==> config.mk <==
export PLATFORM = asap7
export DESIGN_NAME = decoder_scan_sequencer
export DESIGN_NICKNAME = d
export VERILOG_FILES = /design/src/rtl/decoder_scan_sequencer.sv
export SDC_FILE = /design/constraint.sdc
export NUM_CORES = 1
export LEC_CHECK = 0
export ABC_AREA = 1
export BUFFER_PORTS_ARGS = -buffer_cell BUFx2_ASAP7_75t_R
export CAP_MARGIN = 0
export CORE_ASPECT_RATIO = 0.9
export CORE_MARGIN = 0.5
export CORE_UTILIZATION = 58
export CORNER = BC
export DETAILED_ROUTE_END_ITERATION = 16
export GPL_TIMING_DRIVEN = 0
export PLACE_DENSITY = 0.86
export SYNTH_ARGS = -nofsm -noshare
export SYNTH_HDL_FRONTEND = slang
export SYNTH_SLANG_ARGS = --single-unit
export TNS_END_PERCENT = 50
==> constraint.sdc <==
# times in ps, capacitances in fF
create_clock -name clk -period 270 [get_ports clk]
set_input_delay 40.5 -clock clk [delete_from_list [all_inputs] [get_ports clk]]
set_output_delay 40.5 -clock clk [all_outputs]
set_load 10 [all_outputs]
==> src/rtl/decoder_scan_sequencer.sv <==
// Address sequencer for a downstream 3-to-8 decoder. It sweeps A up or down,
// holds each address for a programmable dwell time, and runs either one sweep or continuously.
`timescale 1ns/1ps

module decoder_scan_sequencer #(
   parameter int DWELL_W = 8
) (
   input  logic               clk,
   input  logic               reset,
   input  logic               Start,
   input  logic               Stop,
   input  logic               Mode,
   input  logic               Dir,
   input  logic [DWELL_W-1:0] Dwell,
   output logic [2:0]         A,
   output logic               Enable,
   output logic               Busy,
   output logic               Done
);

   typedef enum logic [1:0] {
      IDLE,
      SCAN,
      FINISH
   } stateT;

   stateT              state, stateNext;
   logic [DWELL_W-1:0] dwellCount, dwellCountNext;
   logic [DWELL_W-1:0] dwellLat, dwellLatNext;
   logic               modeLat, modeLatNext;
   logic               dirLat, dirLatNext;
   logic [2:0]         aNext;
   logic               enableNext;
   logic               busyNext;
   logic               doneNext;
   logic               atTerminal;
   logic [2:0]         steppedAddr;

   // Stepping and wrapping share one modulo-8 add/subtract.
   assign atTerminal  = dirLat ? (A == 3'd0) : (A == 3'd7);
   assign steppedAddr = dirLat ? (A - 3'd1) : (A + 3'd1);

   always_ff @(posedge clk) begin
      if (reset) begin
         state      <= IDLE;
         A          <= 3'd0;
         Enable     <= 1'b0;
         Busy       <= 1'b0;
         Done       <= 1'b0;
         dwellCount <= '0;
         dwellLat   <= '0;
         modeLat    <= 1'b0;
         dirLat     <= 1'b0;
      end else begin
         state      <= stateNext;
         A          <= aNext;
         Enable     <= enableNext;
         Busy       <= busyNext;
         Done       <= doneNext;
         dwellCount <= dwellCountNext;
         dwellLat   <= dwellLatNext;
         modeLat    <= modeLatNext;
         dirLat     <= dirLatNext;
      end
   end

   always_comb begin
      stateNext      = state;
      aNext          = A;
      enableNext     = Enable;
      busyNext       = Busy;
      doneNext       = 1'b0;
      dwellCountNext = dwellCount;
      dwellLatNext   = dwellLat;
      modeLatNext    = modeLat;
      dirLatNext     = dirLat;

      case (state)
         IDLE: begin
            enableNext = 1'b0;
            busyNext   = 1'b0;
            if (Start && !Stop) begin
               stateNext      = SCAN;
               aNext          = Dir ? 3'd7 : 3'd0;
               enableNext     = 1'b1;
               busyNext       = 1'b1;
               dwellCountNext = Dwell;
               dwellLatNext   = Dwell;
               modeLatNext    = Mode;
               dirLatNext     = Dir;
            end
         end

         SCAN: begin
            // Stop outranks every counting, stepping and finishing action.
            if (Stop) begin
               stateNext  = IDLE;
               enableNext = 1'b0;
               busyNext   = 1'b0;
            end else if (dwellCount != '0) begin
               dwellCountNext = dwellCount - DWELL_W'(1);
            end else if (!atTerminal || modeLat) begin
               aNext          = steppedAddr;
               dwellCountNext = dwellLat;
            end else begin
               stateNext  = FINISH;
               enableNext = 1'b0;
               busyNext   = 1'b0;
               doneNext   = 1'b1;
            end
         end

         FINISH: begin
            stateNext  = IDLE;
            enableNext = 1'b0;
            busyNext   = 1'b0;
         end

         default: begin
            stateNext  = IDLE;
            enableNext = 1'b0;
            busyNext   = 1'b0;
         end
      endcase
   end

endmodule
Yosys cells after proc, flatten, opt, wreduce, memory -nomap -nowiden
Index checks and enable logic that the tools add are counted.
- register bits after elaboration: 25
- word-level logic and storage cells: 59
- add/subtract/negate cells: 3
- equality and inequality tests: 9
- multiplexer cells: 24
- bitwise operators: 1
- reduce and logical (&&, ||, !) cells: 14
- operators by type and width (kind ; number):
    8-bit two-way mux ; 4
    3-bit two-way mux ; 6
    8-bit case mux with 2 select lines ; 1
    3-bit inequality test (second input constant) ; 3
    2-bit two-way mux ; 4
    2-bit inequality test (second input constant) ; 4
    8-bit nonzero test ; 1
    8-bit by 1-bit subtractor with 8-bit output (second input constant) ; 1
    1-bit two-way mux ; 6
    3-bit case mux with 2 select lines ; 1
    5-bit AND reduction ; 1
    2-bit case mux with 2 select lines ; 1
    2-bit AND reduction ; 2
    4-bit AND reduction ; 1
    4-bit OR reduction ; 1
    3-bit by 1-bit adder with 3-bit output (second input constant) ; 1
    3-bit == test (second input constant) ; 1
    3-bit zero test ; 1
    3-bit AND reduction ; 1
    3-bit by 1-bit subtractor with 3-bit output (second input constant) ; 1
    2-bit by 1-bit == test with 1-bit output (second input constant) ; 1
    1-bit zero test ; 2
    2-bit zero test ; 1
    1-bit case mux with 2 select lines ; 1
    4 further kinds ; 4

Depth between registers and ports, before layout
Gate-level depths: netlist (run 1).
- depth in word-level cells: 8
- gate-level depth with buffers: 9
- mapped depth without buffers: 8

Worst setup path before layout (run 1)
No wires, ideal clock.
- path kind: register to register
- start point: reg A[0]
- end point: reg dwellCount[0]
- setup time: 15.3 ps
- data arrival time: 196.5 ps
- required time: 254.7 ps
- setup slack: 58.2 ps
- stages on the path, launching flop included: 9
- period minus slack after synthesis: 211.8 ps
- path through: DFFHQNx1 INVx2 OA21x2 OAI21x1 OAI21x1 NAND2x2 INVx6 NOR2x1 NOR2x1
- cells in the longest elaborated chain, start to end: 6
- elaborated cells between the ends (all ways): 7
- ends and longest elaborated chain (what ; line ; source):
    start: declaration ; 15 ; output logic [2:0] A,
    start signal: assignment ; 56 ; A <= aNext;
    3-bit == test / 3-bit zero test (equally long branches) ; 40 ; assign atTerminal = dirLat ? (A == 3'd0) : (A == 3'd7);
    1-bit two-way mux * ; 40 ;
    1-bit zero test * ; 102 ; end else if (!atTerminal || modeLat) begin
    1-bit logical OR * ; 102 ;
    3-bit inequality test (no source line) * ; n/a ;
    4-bit AND reduction (no source line) * ; n/a ;
    end signal: assignment ; 60 ; dwellCount <= dwellCountNext;
    end: declaration ; 28 ; logic [DWELL_W-1:0] dwellCount, dwellCountNext;
Every way passes the cells marked *; elsewhere a longest branch is shown, timed or not.
A chain may end at the register's enable or synchronous reset.

Worst setup path in the final report (run 1)
- start point: reg dwellCount[0]
- end point: reg dwellCount[4]
- cells in the longest elaborated chain, start to end: 4
- elaborated cells between the ends (all ways): 7
- ends and longest elaborated chain (what ; line ; source):
    8-bit by 1-bit subtractor with 8-bit output / 8-bit nonzero test (equally long branches) ; 101, 100 ;
    8-bit two-way mux ; 100 ; end else if (dwellCount != '0) begin
    8-bit two-way mux ; 96 ; if (Stop) begin
    8-bit case mux with 2 select lines ; 78 ; case (state)
Several ways; a longest one is shown, not always the timed one. The select of a mux whose other input is x is not followed.

==> results.json, run 1 <==
{
  "status": "finished, final reports clean",
  "r2r-end": "dwellCount[4]$_SDFFE_PP0P_",
  "final_cells": 259,
  "drv_cap": 0,
  "via_per_inst": 5.95,
  "place_hpwl_um": 284,
  "wl_m2_um": 158,
  "grt_pass1_vias": 1457,
  "insertion_delay_ps": 36,
  "period_minus_slack_ps": 210,
  "cts_tree": "done",
  "fill_cells": 237,
  "yosysMostFrequentCell": "INVx1",
  "rows": 22,
  "reg2regPathDepth": 8,
  "ys_warn_count": 1,
  "synth_common_cells": "29 x INVx1, 27 x NOR2x1, 25 x DFFHQNx1, 20 x OA21x2, 18 x OAI21x1",
  "p_switching_w": 0.000132,
  "clock-sinks": 25,
  "hp-class": "input pin to flip-flop",
  "yosys-top-cells-area": "DFFHQNx1 31%, NOR2x1 10%, OAI21x1 8.9%, OA21x2 8.6%, AOI21x1 7.9%",
  "async_flop_share_pct": 0,
  "layout.nets": 231,
  "htreeDepth": 1,
  "die_w_um": 7.73,
  "place_congestion": 0.481,
  "n_antenna_cell": 0,
  "clockBufferDepth": 2,
  "p_total_w": 0.000356,
  "drcViolationCount": 0,
  "synth_cell_type_count": 24,
  "clk_pin_slew_worst_paths_ps": 31,
  "p_sw_share_pct": 37.0,
  "port_buffers": 18,
  "synth_top_cell_area_share_pct": 30.9,
  "ys.flop_type": "DFFHQNx1",
  "power_leakage_nw": 15.8,
  "rsz0062_at_grt": "false",
  "crit_path_start_kind": "flip-flop",
  "grt_pass1_wl_um": 624,
  "finClkSkew_ps": 3.34,
  "avgSynthCellArea_um2": 0.122,
  "dp.cells": 255,
  "p_int_w": 0.000224,
  "postRouteAntennaNets": 0,
  "cp_data_arrival_time_ps": 248,
  "vias": 1542,
  "powerDensity_mw_per_mm2": 13400,
  "crit_path_end": "dwellCount[4]$_SDFFE_PP0P_",
  "start_util_pct": 59.9,
  "die_y_um": 7.05,
  "setup.worst_path.end_class": "flip-flop",
  "regToRegStartpoint": "dwellCount[0]$_SDFFE_PP0P_",
  "ir_drop_uv": 4290,
  "netlist_instances": 193,
  "fin_crit_sh_pct": 78.0,
  "core_um2": 39.5,
  "tightest_slew_ps": 78.9,
  "cts_hold_buf": 0,
  "overflow": 0,
  "wl_m4_um": 26,
  "synth_nets": 208,
  "drt-initial-drc-count": 21,
  "syn2layout_area_growth_pct": 12.2,
  "crit_start": "dwellCount[0]$_SDFFE_PP0P_",
  "required_ps": 307,
  "critPathKind": "flip-flop to flip-flop",
  "multi_input_comb_area_um2": 14.2,
  "wirelength_um": 368,
  "pwr-share-comb_pct": 36.8,
  "ctsRootBufferMaster": "BUFx2",
  "cts_resized": 0,
  "grt_max_degree": 14,
  "drive_above_1_share_pct": 31.6,
  "cts_setup_buffers": 0,
  "setup_violations": 0,
  "wl_m3_um": 177,
  "synth_seq_cells": 25,
  "seq_area_um2": 7.29,
  "io-pin-count": 20,
  "slew_headroom_pct": 75.3,
  "syn_area_um2": 23.6,
  "finalSetupTns_ps": 0,
  "detail_route.wl_per_cell_um": 1.42,
  "p_clk_share_pct": 17.4,
  "netlist.top_cell.by_area": "DFFHQNx1",
  "rrSetupSlack_ps": 60,
  "drt-pass1-iter-count": 3,
  "maxSlewViolCount": 0,
  "track_usage_pct": 9.19,
  "power_frac_seq_pct": 45.8,
  "ys_seq_area_share_pct": 30.9,
  "dieArea_um2": 54.5,
  "fmax_mhz": 4750,
  "final-hold-violation-count": 0,
  "crit_fanout": 10,
  "cts_buffers": 3
}
## worst max-delay path, stage by stage (launching register included)
cell,delay (ps)
DFFHQNx1,52
NAND2x2,20
NOR2x2,15
NAND3x2,27
OAI21x1,24
NAND2x2,34
INVx6,14
NOR2x1,11
NOR2x1,9
## state kept, by name (all words and copies together), names as in the netlist
| signal | count |
|---|---|
| A | 3 |
| dwellLat | 8 |
| dirLat | 1 |
| Done | 1 |
| Busy | 1 |
| state | 2 |
| dwellCount | 8 |
| modeLat | 1 |
## power by group through the flow
| stage | sequential, W | combinational [W] | clock, W |
|---|---|---|---|
| floorplan | 0.000167 | 0.000116 | 0 |
| global route | 0.000164 | 0.000136 | 0.0000658 |
| detailed placement | 0.000168 | 0.000131 | 0 |
| finish | 0.000163 | 0.000131 | 0.0000621 |
| global placement | 0.000168 | 0.000130 | 0 |
| CTS | 0.000163 | 0.000131 | 0.0000628 |
## per-layer routing
layer	vias to the layer above	share of wire (%)	track usage, %
M7	-	0	0
M6	0	0	0
M5	0	1.6	1.31
M4	11	7.1	2.49
M3	56	48	19.0
M2	820	43	21.7
M1	655	-	-
## logic make-up after synthesis
| group | count (synthesis) | synth area share, % |
|---|---|---|
| AO/OA/AOI/OAI | 60 | 27.8 |
| XOR/XNOR | 6 | 4.07 |
| adder cells (fa/ha/maj) | 1 | 0.864 |
| buffers and inverters | 40 | 9.14 |
| flip-flops | 25 | 30.9 |
| AND/OR/NAND/NOR | 61 | 27.3 |
## worst min path at each step
stage,startpoint,endpoint,cells after the start
after floorplan,Dwell[0],dwellLat[0]$_SDFFE_PP0P_,1
after global placement,Busy$_SDFFE_PP0P_,Busy$_SDFFE_PP0P_,2
after detailed placement,Busy$_SDFFE_PP0P_,Busy$_SDFFE_PP0P_,2
after CTS,reset,dwellCount[7]$_SDFFE_PP0P_,2
after global routing,reset,A[0]$_SDFFE_PP0P_,2
final,reset,A[0]$_SDFFE_PP0P_,2
## final cells by class
class,instances,share of cell area [%]
Buffer,8,2.48
Clock buffer,4,1.10
Inverter,32,5.67
Multi-Input combinational cell,128,53.5
Sequential cell,25,27.5
Tap cell,44,4.84
Timing Repair Buffer,18,4.95
## cells in the final DEF, fill, tap and decap left out, drive strengths merged, types with 5 or more instances in the layout
cell type,synthesis,routed
INV,32,32
AOI21,16,16
NAND3,7,7
XOR2,5,5
OAI21,18,18
DFFHQN,25,25
BUF,8,30
OA21,20,20
NAND2,17,17
NOR2,29,29
AO21,5,5
## per-stage QoR
stage	hold slack, ps	util (%)	instance area, um2	setup WS (ps)
2_1_floorplan	46.1	-	23.6	58.2
3_3_place_gp	52.8	66.4	26.2	58.8
3_5_place_dp	54.3	66.4	26.2	57.1
4_1_cts	12.6	67.2	26.5	60.7
5_1_grt	11.8	67.2	26.5	51.0
6_report	12.2	67.2	26.5	59.5
(Power assumes the default switching activity.)
==> inputs of run 2 (changes only) <==
- clock period: 270 -> 210 ps (I/O delays scaled with it)
==> results.json, run 2 (synthesis gave the netlist of run 1 again) <==
{
  "final-hold-violation-count": 0,
  "htreeDepth": 1,
  "slew_headroom_pct": 75.6,
  "die_w_um": 7.73,
  "place_congestion": 0.475,
  "cts_resized": 0,
  "cpMaxStageDelayCell": "DFFHQNx1",
  "place_hpwl_um": 285,
  "wl_m4_um": 30,
  "vias": 1544,
  "syn2layout_area_growth_pct": 13.3,
  "rows": 22,
  "crit_fanout": 8,
  "p_int_w": 0.000291,
  "clock-sinks": 25,
  "power_frac_seq_pct": 45.5,
  "hp-class": "input pin to flip-flop",
  "wl_m2_um": 158,
  "final_cells": 261,
  "tightest_slew_ps": 77.9,
  "required_ps": 247,
  "p_switching_w": 0.000171,
  "drcViolationCount": 0,
  "layout.nets": 233,
  "wl_m3_um": 175,
  "rsz0062_at_grt": "false",
  "cts_tree": "done",
  "core_um2": 39.5,
  "critPathKind": "flip-flop to flip-flop",
  "clockBufferDepth": 2,
  "p_sw_share_pct": 37.0,
  "dp.cells": 255,
  "largestRegisters": "dwellCount: 8 flops, dwellLat: 8 flops, A: 3 flops",
  "die_y_um": 7.05,
  "p_total_w": 0.000461,
  "postRouteAntennaNets": 0,
  "insertion_delay_ps": 37,
  "fmax_mhz": 4950,
  "clk_pin_slew_worst_paths_ps": 31,
  "status": "finished, final reports clean",
  "grt_pass1_wl_um": 630,
  "pwr-share-comb_pct": 37.0,
  "n_antenna_cell": 0,
  "fin_crit_sh_pct": 96.2,
  "setup.worst_path.end_class": "flip-flop",
  "maxSlewViolCount": 0,
  "worst_hold_slack_ps": 3.83,
  "utilization_pct": 67.8,
  "period_minus_slack_ps": 202,
  "cts_buffers": 3,
  "setup_violations": 0,
  "port_buffers": 18,
  "drt-initial-drc-count": 20,
  "start_util_pct": 59.9,
  "p_clk_share_pct": 17.5,
  "slowest_delay_ps": 51,
  "drv_cap": 0,
  "grt_pass1_vias": 1452,
  "finClkSkew_ps": 2.78,
  "powerDensity_mw_per_mm2": 17200,
  "final_cell_area_um2": 26.8,
  "ir_drop_uv": 5680,
  "dieArea_um2": 54.5,
  "io-pin-count": 20,
  "detail_route.wl_per_cell_um": 1.42,
  "drive_above_1_share_pct": 32.3,
  "wirelength_um": 371,
  "drt-pass1-iter-count": 2,
  "via_per_inst": 5.92,
  "placed_area_um2": 26.2,
  "track_usage_pct": 9.51,
  "power_leakage_nw": 16.0,
  "fill_cells": 227,
  "cp_data_arrival_time_ps": 239,
  "crit_path_start_kind": "flip-flop",
  "overflow": 0,
  "grt_max_degree": 14,
  "final_cell_mix": "29 x INVx1, 29 x BUFx2, 27 x NOR2x1, 25 x DFFHQNx1, 20 x OA21x2",
  "crit_chain": "NAND2x2 > NOR2x2 > NAND3x2 > OAI21x1 > NAND2x2 > BUFx6f > INVx6 > NOR2x1 > NOR2x1",
  "ctsRootBufferMaster": "BUFx2"
}
## run 2: cell types whose count changed in the layout (fill, tap and decap cells not counted)
cell    change
INVx3       +1
BUFx6f      +1
INVx2       -1
BUFx3       +1
## run 2: layout make-up
class | count | area, um2 | share of cell area (%)
buffer | 8 | 0.656 | 2.45
clock buffer | 4 | 0.292 | 1.09
inverter | 32 | 1.52 | 5.67
multi-input combinational | 128 | 14.2 | 53.0
sequential | 25 | 7.29 | 27.2
tap | 44 | 1.28 | 4.80
timing repair buffer | 20 | 1.55 | 5.78
## run 2: routing by layer
| metal | vias up | share of wire (%) | track usage (%) |
|---|---|---|---|
| M7 | - | 0 | 0 |
| M6 | 0 | 0 | 0 |
| M5 | 0 | 1.9 | 2.29 |
| M4 | 10 | 8.1 | 2.88 |
| M3 | 74 | 47 | 18.7 |
| M2 | 801 | 43 | 22.4 |
| M1 | 659 | - | - |
## run 2: timing repair
item,CTS,global route
pin swaps,1,1
hold buffers,0,0
setup endpoints to repair,1,2
setup buffers,2,0
gates cloned,0,0
## run 2: path summary, 6_finish.rpt
check | startpoint | to | slack, ps | depth (start not counted)
setup / recovery | dwellCount[0]$_SDFFE_PP0P_ | dwellCount[6]$_SDFFE_PP0P_ | 8 | 9
setup reg to reg | dwellCount[0]$_SDFFE_PP0P_ | dwellCount[6]$_SDFFE_PP0P_ | 8 | 9
hold reg to reg | Busy$_SDFFE_PP0P_ | Busy$_SDFFE_PP0P_ | 55 | 2
hold / removal | reset | dwellCount[7]$_SDFFE_PP0P_ | 4 | 2
## run 2: power groups by stage
stage | combinational, W | sequential, W | clock (W)
after floorplan | 0.000149 | 0.000215 | 0
after CTS | 0.000171 | 0.000210 | 0.0000818
after global routing | 0.000178 | 0.000211 | 0.0000865
after global placement | 0.000167 | 0.000216 | 0
final | 0.000171 | 0.000210 | 0.0000807
after detailed placement | 0.000168 | 0.000217 | 0
## run 2: metrics by stage
stage	worst slack (ps)	setup TNS (ps)
2_1_floorplan	4.13	0
3_3_place_gp	-1.16	-1.46
3_5_place_dp	-3.08	-10.1
4_1_cts	8.06	0
5_1_grt	1.07	0
6_report	8.07	0
## run 2: critical path, delay by kind of cell (launching register included)
family,cells,cell delay (ps)
AOI/OAI and AO/OA,1,23
buffers and inverters,2,26
DFF,1,51
and+or+nand+nor,6,97
==> inputs of run 3 (changes only) <==
- CELL_PAD_IN_SITES_DETAIL_PLACEMENT: not set -> 2
- CELL_PAD_IN_SITES_GLOBAL_PLACEMENT: not set -> 2
- CORE_UTILIZATION: 58 -> 38
==> results.json, run 3 (synthesis gave the netlist of run 1 again) <==
{
  "status": "finished, final reports clean",
  "core_um2": 60.2,
  "dieArea_um2": 78.9,
  "postRouteAntennaNets": 0,
  "drt-pass1-iter-count": 2,
  "detail_route.wl_per_cell_um": 1.72,
  "drcViolationCount": 0,
  "overflow": 0,
  "die_w_um": 9.31,
  "wl_m3_um": 217,
  "finClkSkew_ps": 3.50,
  "htreeDepth": 1,
  "cts_buffers": 3,
  "n_antenna_cell": 0,
  "drive_above_1_share_pct": 33.6,
  "cts_tree": "done",
  "fmax_mhz": 5040,
  "cp_data_arrival_time_ps": 227,
  "required_ps": 238,
  "holdCritStartpoint": "reset",
  "fin_crit_sh_pct": 94.4,
  "hp-class": "input pin to flip-flop",
  "place_hpwl_um": 346,
  "powerDensity_mw_per_mm2": 18300,
  "ctsRootBufferMaster": "BUFx2",
  "wl_m2_um": 228,
  "seq_area_um2": 7.30,
  "r2r-end": "dwellCount[7]$_SDFFE_PP0P_",
  "port_buffers": 18,
  "setup_violations": 0,
  "grt_pass1_wl_um": 747,
  "wirelength_um": 470,
  "tightest_slew_ps": 79.6,
  "clockBufferDepth": 2,
  "largestRegisters": "dwellCount: 8 flops, dwellLat: 8 flops, A: 3 flops",
  "reg2regPathDepth": 8,
  "io-pin-count": 20,
  "final-hold-violation-count": 0,
  "crit_path_end": "dwellCount[7]$_SDFFE_PP0P_",
  "crit_fanout": 6,
  "crit_path_start_kind": "flip-flop",
  "track_usage_pct": 7.81,
  "drt-initial-drc-count": 21,
  "slew_headroom_pct": 75.1,
  "syn2layout_area_growth_pct": 16.4,
  "rrSetupSlack_ps": 12,
  "multi_input_comb_area_um2": 14.2,
  "regToRegStartpoint": "dwellCount[5]$_SDFFE_PP0P_",
  "layout_commonest_cell": "INVx1",
  "wl_m4_um": 13,
  "setup.worst_path.end_class": "flip-flop",
  "power_leakage_nw": 16.5,
  "critPathKind": "flip-flop to flip-flop",
  "start_util_pct": 39.2,
  "rsz0062_at_grt": "false",
  "via_per_inst": 5.91,
  "worst_hold_slack_ps": 2.76,
  "clk_pin_slew_worst_paths_ps": 34,
  "drv_cap": 0,
  "maxSlewViolCount": 0,
  "die_y_um": 8.48,
  "vias": 1619,
  "fill_cells": 408,
  "crit_start": "dwellCount[5]$_SDFFE_PP0P_",
  "ir_drop_uv": 3610,
  "insertion_delay_ps": 38,
  "period_minus_slack_ps": 198,
  "rows": 27,
  "grt_pass1_vias": 1586,
  "layout.nets": 236,
  "final_cell_mix": "29 x INVx1, 28 x BUFx2, 27 x NOR2x1, 24 x DFFHQNx1, 20 x OA21x2",
  "finalSetupTns_ps": 0,
  "place_congestion": 0.480,
  "clock-sinks": 25,
  "grt_max_degree": 15
}
[run 3: metal layers]
layer  up-vias  share of wire, %  global-route usage, %
M2         899                49                   19.2
M6           0                 0                      0
M5           0               2.3                   2.37
M4          11               2.8                   1.08
M1         665                 -                      -
M7           -                 0                      0
M3          44                46                   15.0
[run 3: area by class of cell]
class,count,share of cell area (%)
buffer,8,2.39
timing repair buffer,23,6.58
inverter,32,5.52
tap,54,5.73
multi-input combinational,128,51.6
clock buffer,4,1.64
sequential,25,26.6
[run 3: how the worst min path moves through the flow]
stage | end | slack [ps] | depth (start not counted)
after floorplan | dwellLat[0]$_SDFFE_PP0P_ | 37 | 1
after global placement | A[0]$_SDFFE_PP0P_ | 47 | 2
after detailed placement | A[0]$_SDFFE_PP0P_ | 47 | 2
after CTS | A[0]$_SDFFE_PP0P_ | 3 | 2
after global routing | A[2]$_SDFFE_PP0P_ | 4 | 2
final | A[2]$_SDFFE_PP0P_ | 3 | 2
[run 3: per-stage QoR]
stage	total power [W]	worst slack [ps]	instance area [um2]	util [%]	cells
global placement	0.000386	-4.60	26.5	44.0	265
finish	0.000504	11.7	27.5	45.6	274
floorplan	0.000365	4.13	23.6	-	193
detailed placement	0.000388	-5.84	26.5	44.0	265
global route	0.000518	3.66	27.5	45.6	274
CTS	0.000499	4.37	27.2	45.2	271
[run 3: where the power goes]
group / internal, W / total, W / switching [W]
sequential: 0.000197 / 0.000210 / 0.0000136
combinational: 0.0000742 / 0.000181 / 0.000107
clock: 0.0000522 / 0.000113 / 0.0000603
[run 3: what timing repair did]
item	4_1_cts	5_1_grt
endpoints found under the setup margin	2	8
pin swaps	1	1
setup buffers	2	3
hold buffers	0	0
gates resized for setup	0	1
[run 3: worst max-delay path, stage by stage, from the launching register on]
cell and delay, ps:
DFFHQNx2 55, NAND2x1 18, NOR2x2 14, NAND3x2 21
OAI21x1 22, NAND2x2 17, BUFx3 20, NAND2x1 8
AOI21x1 9
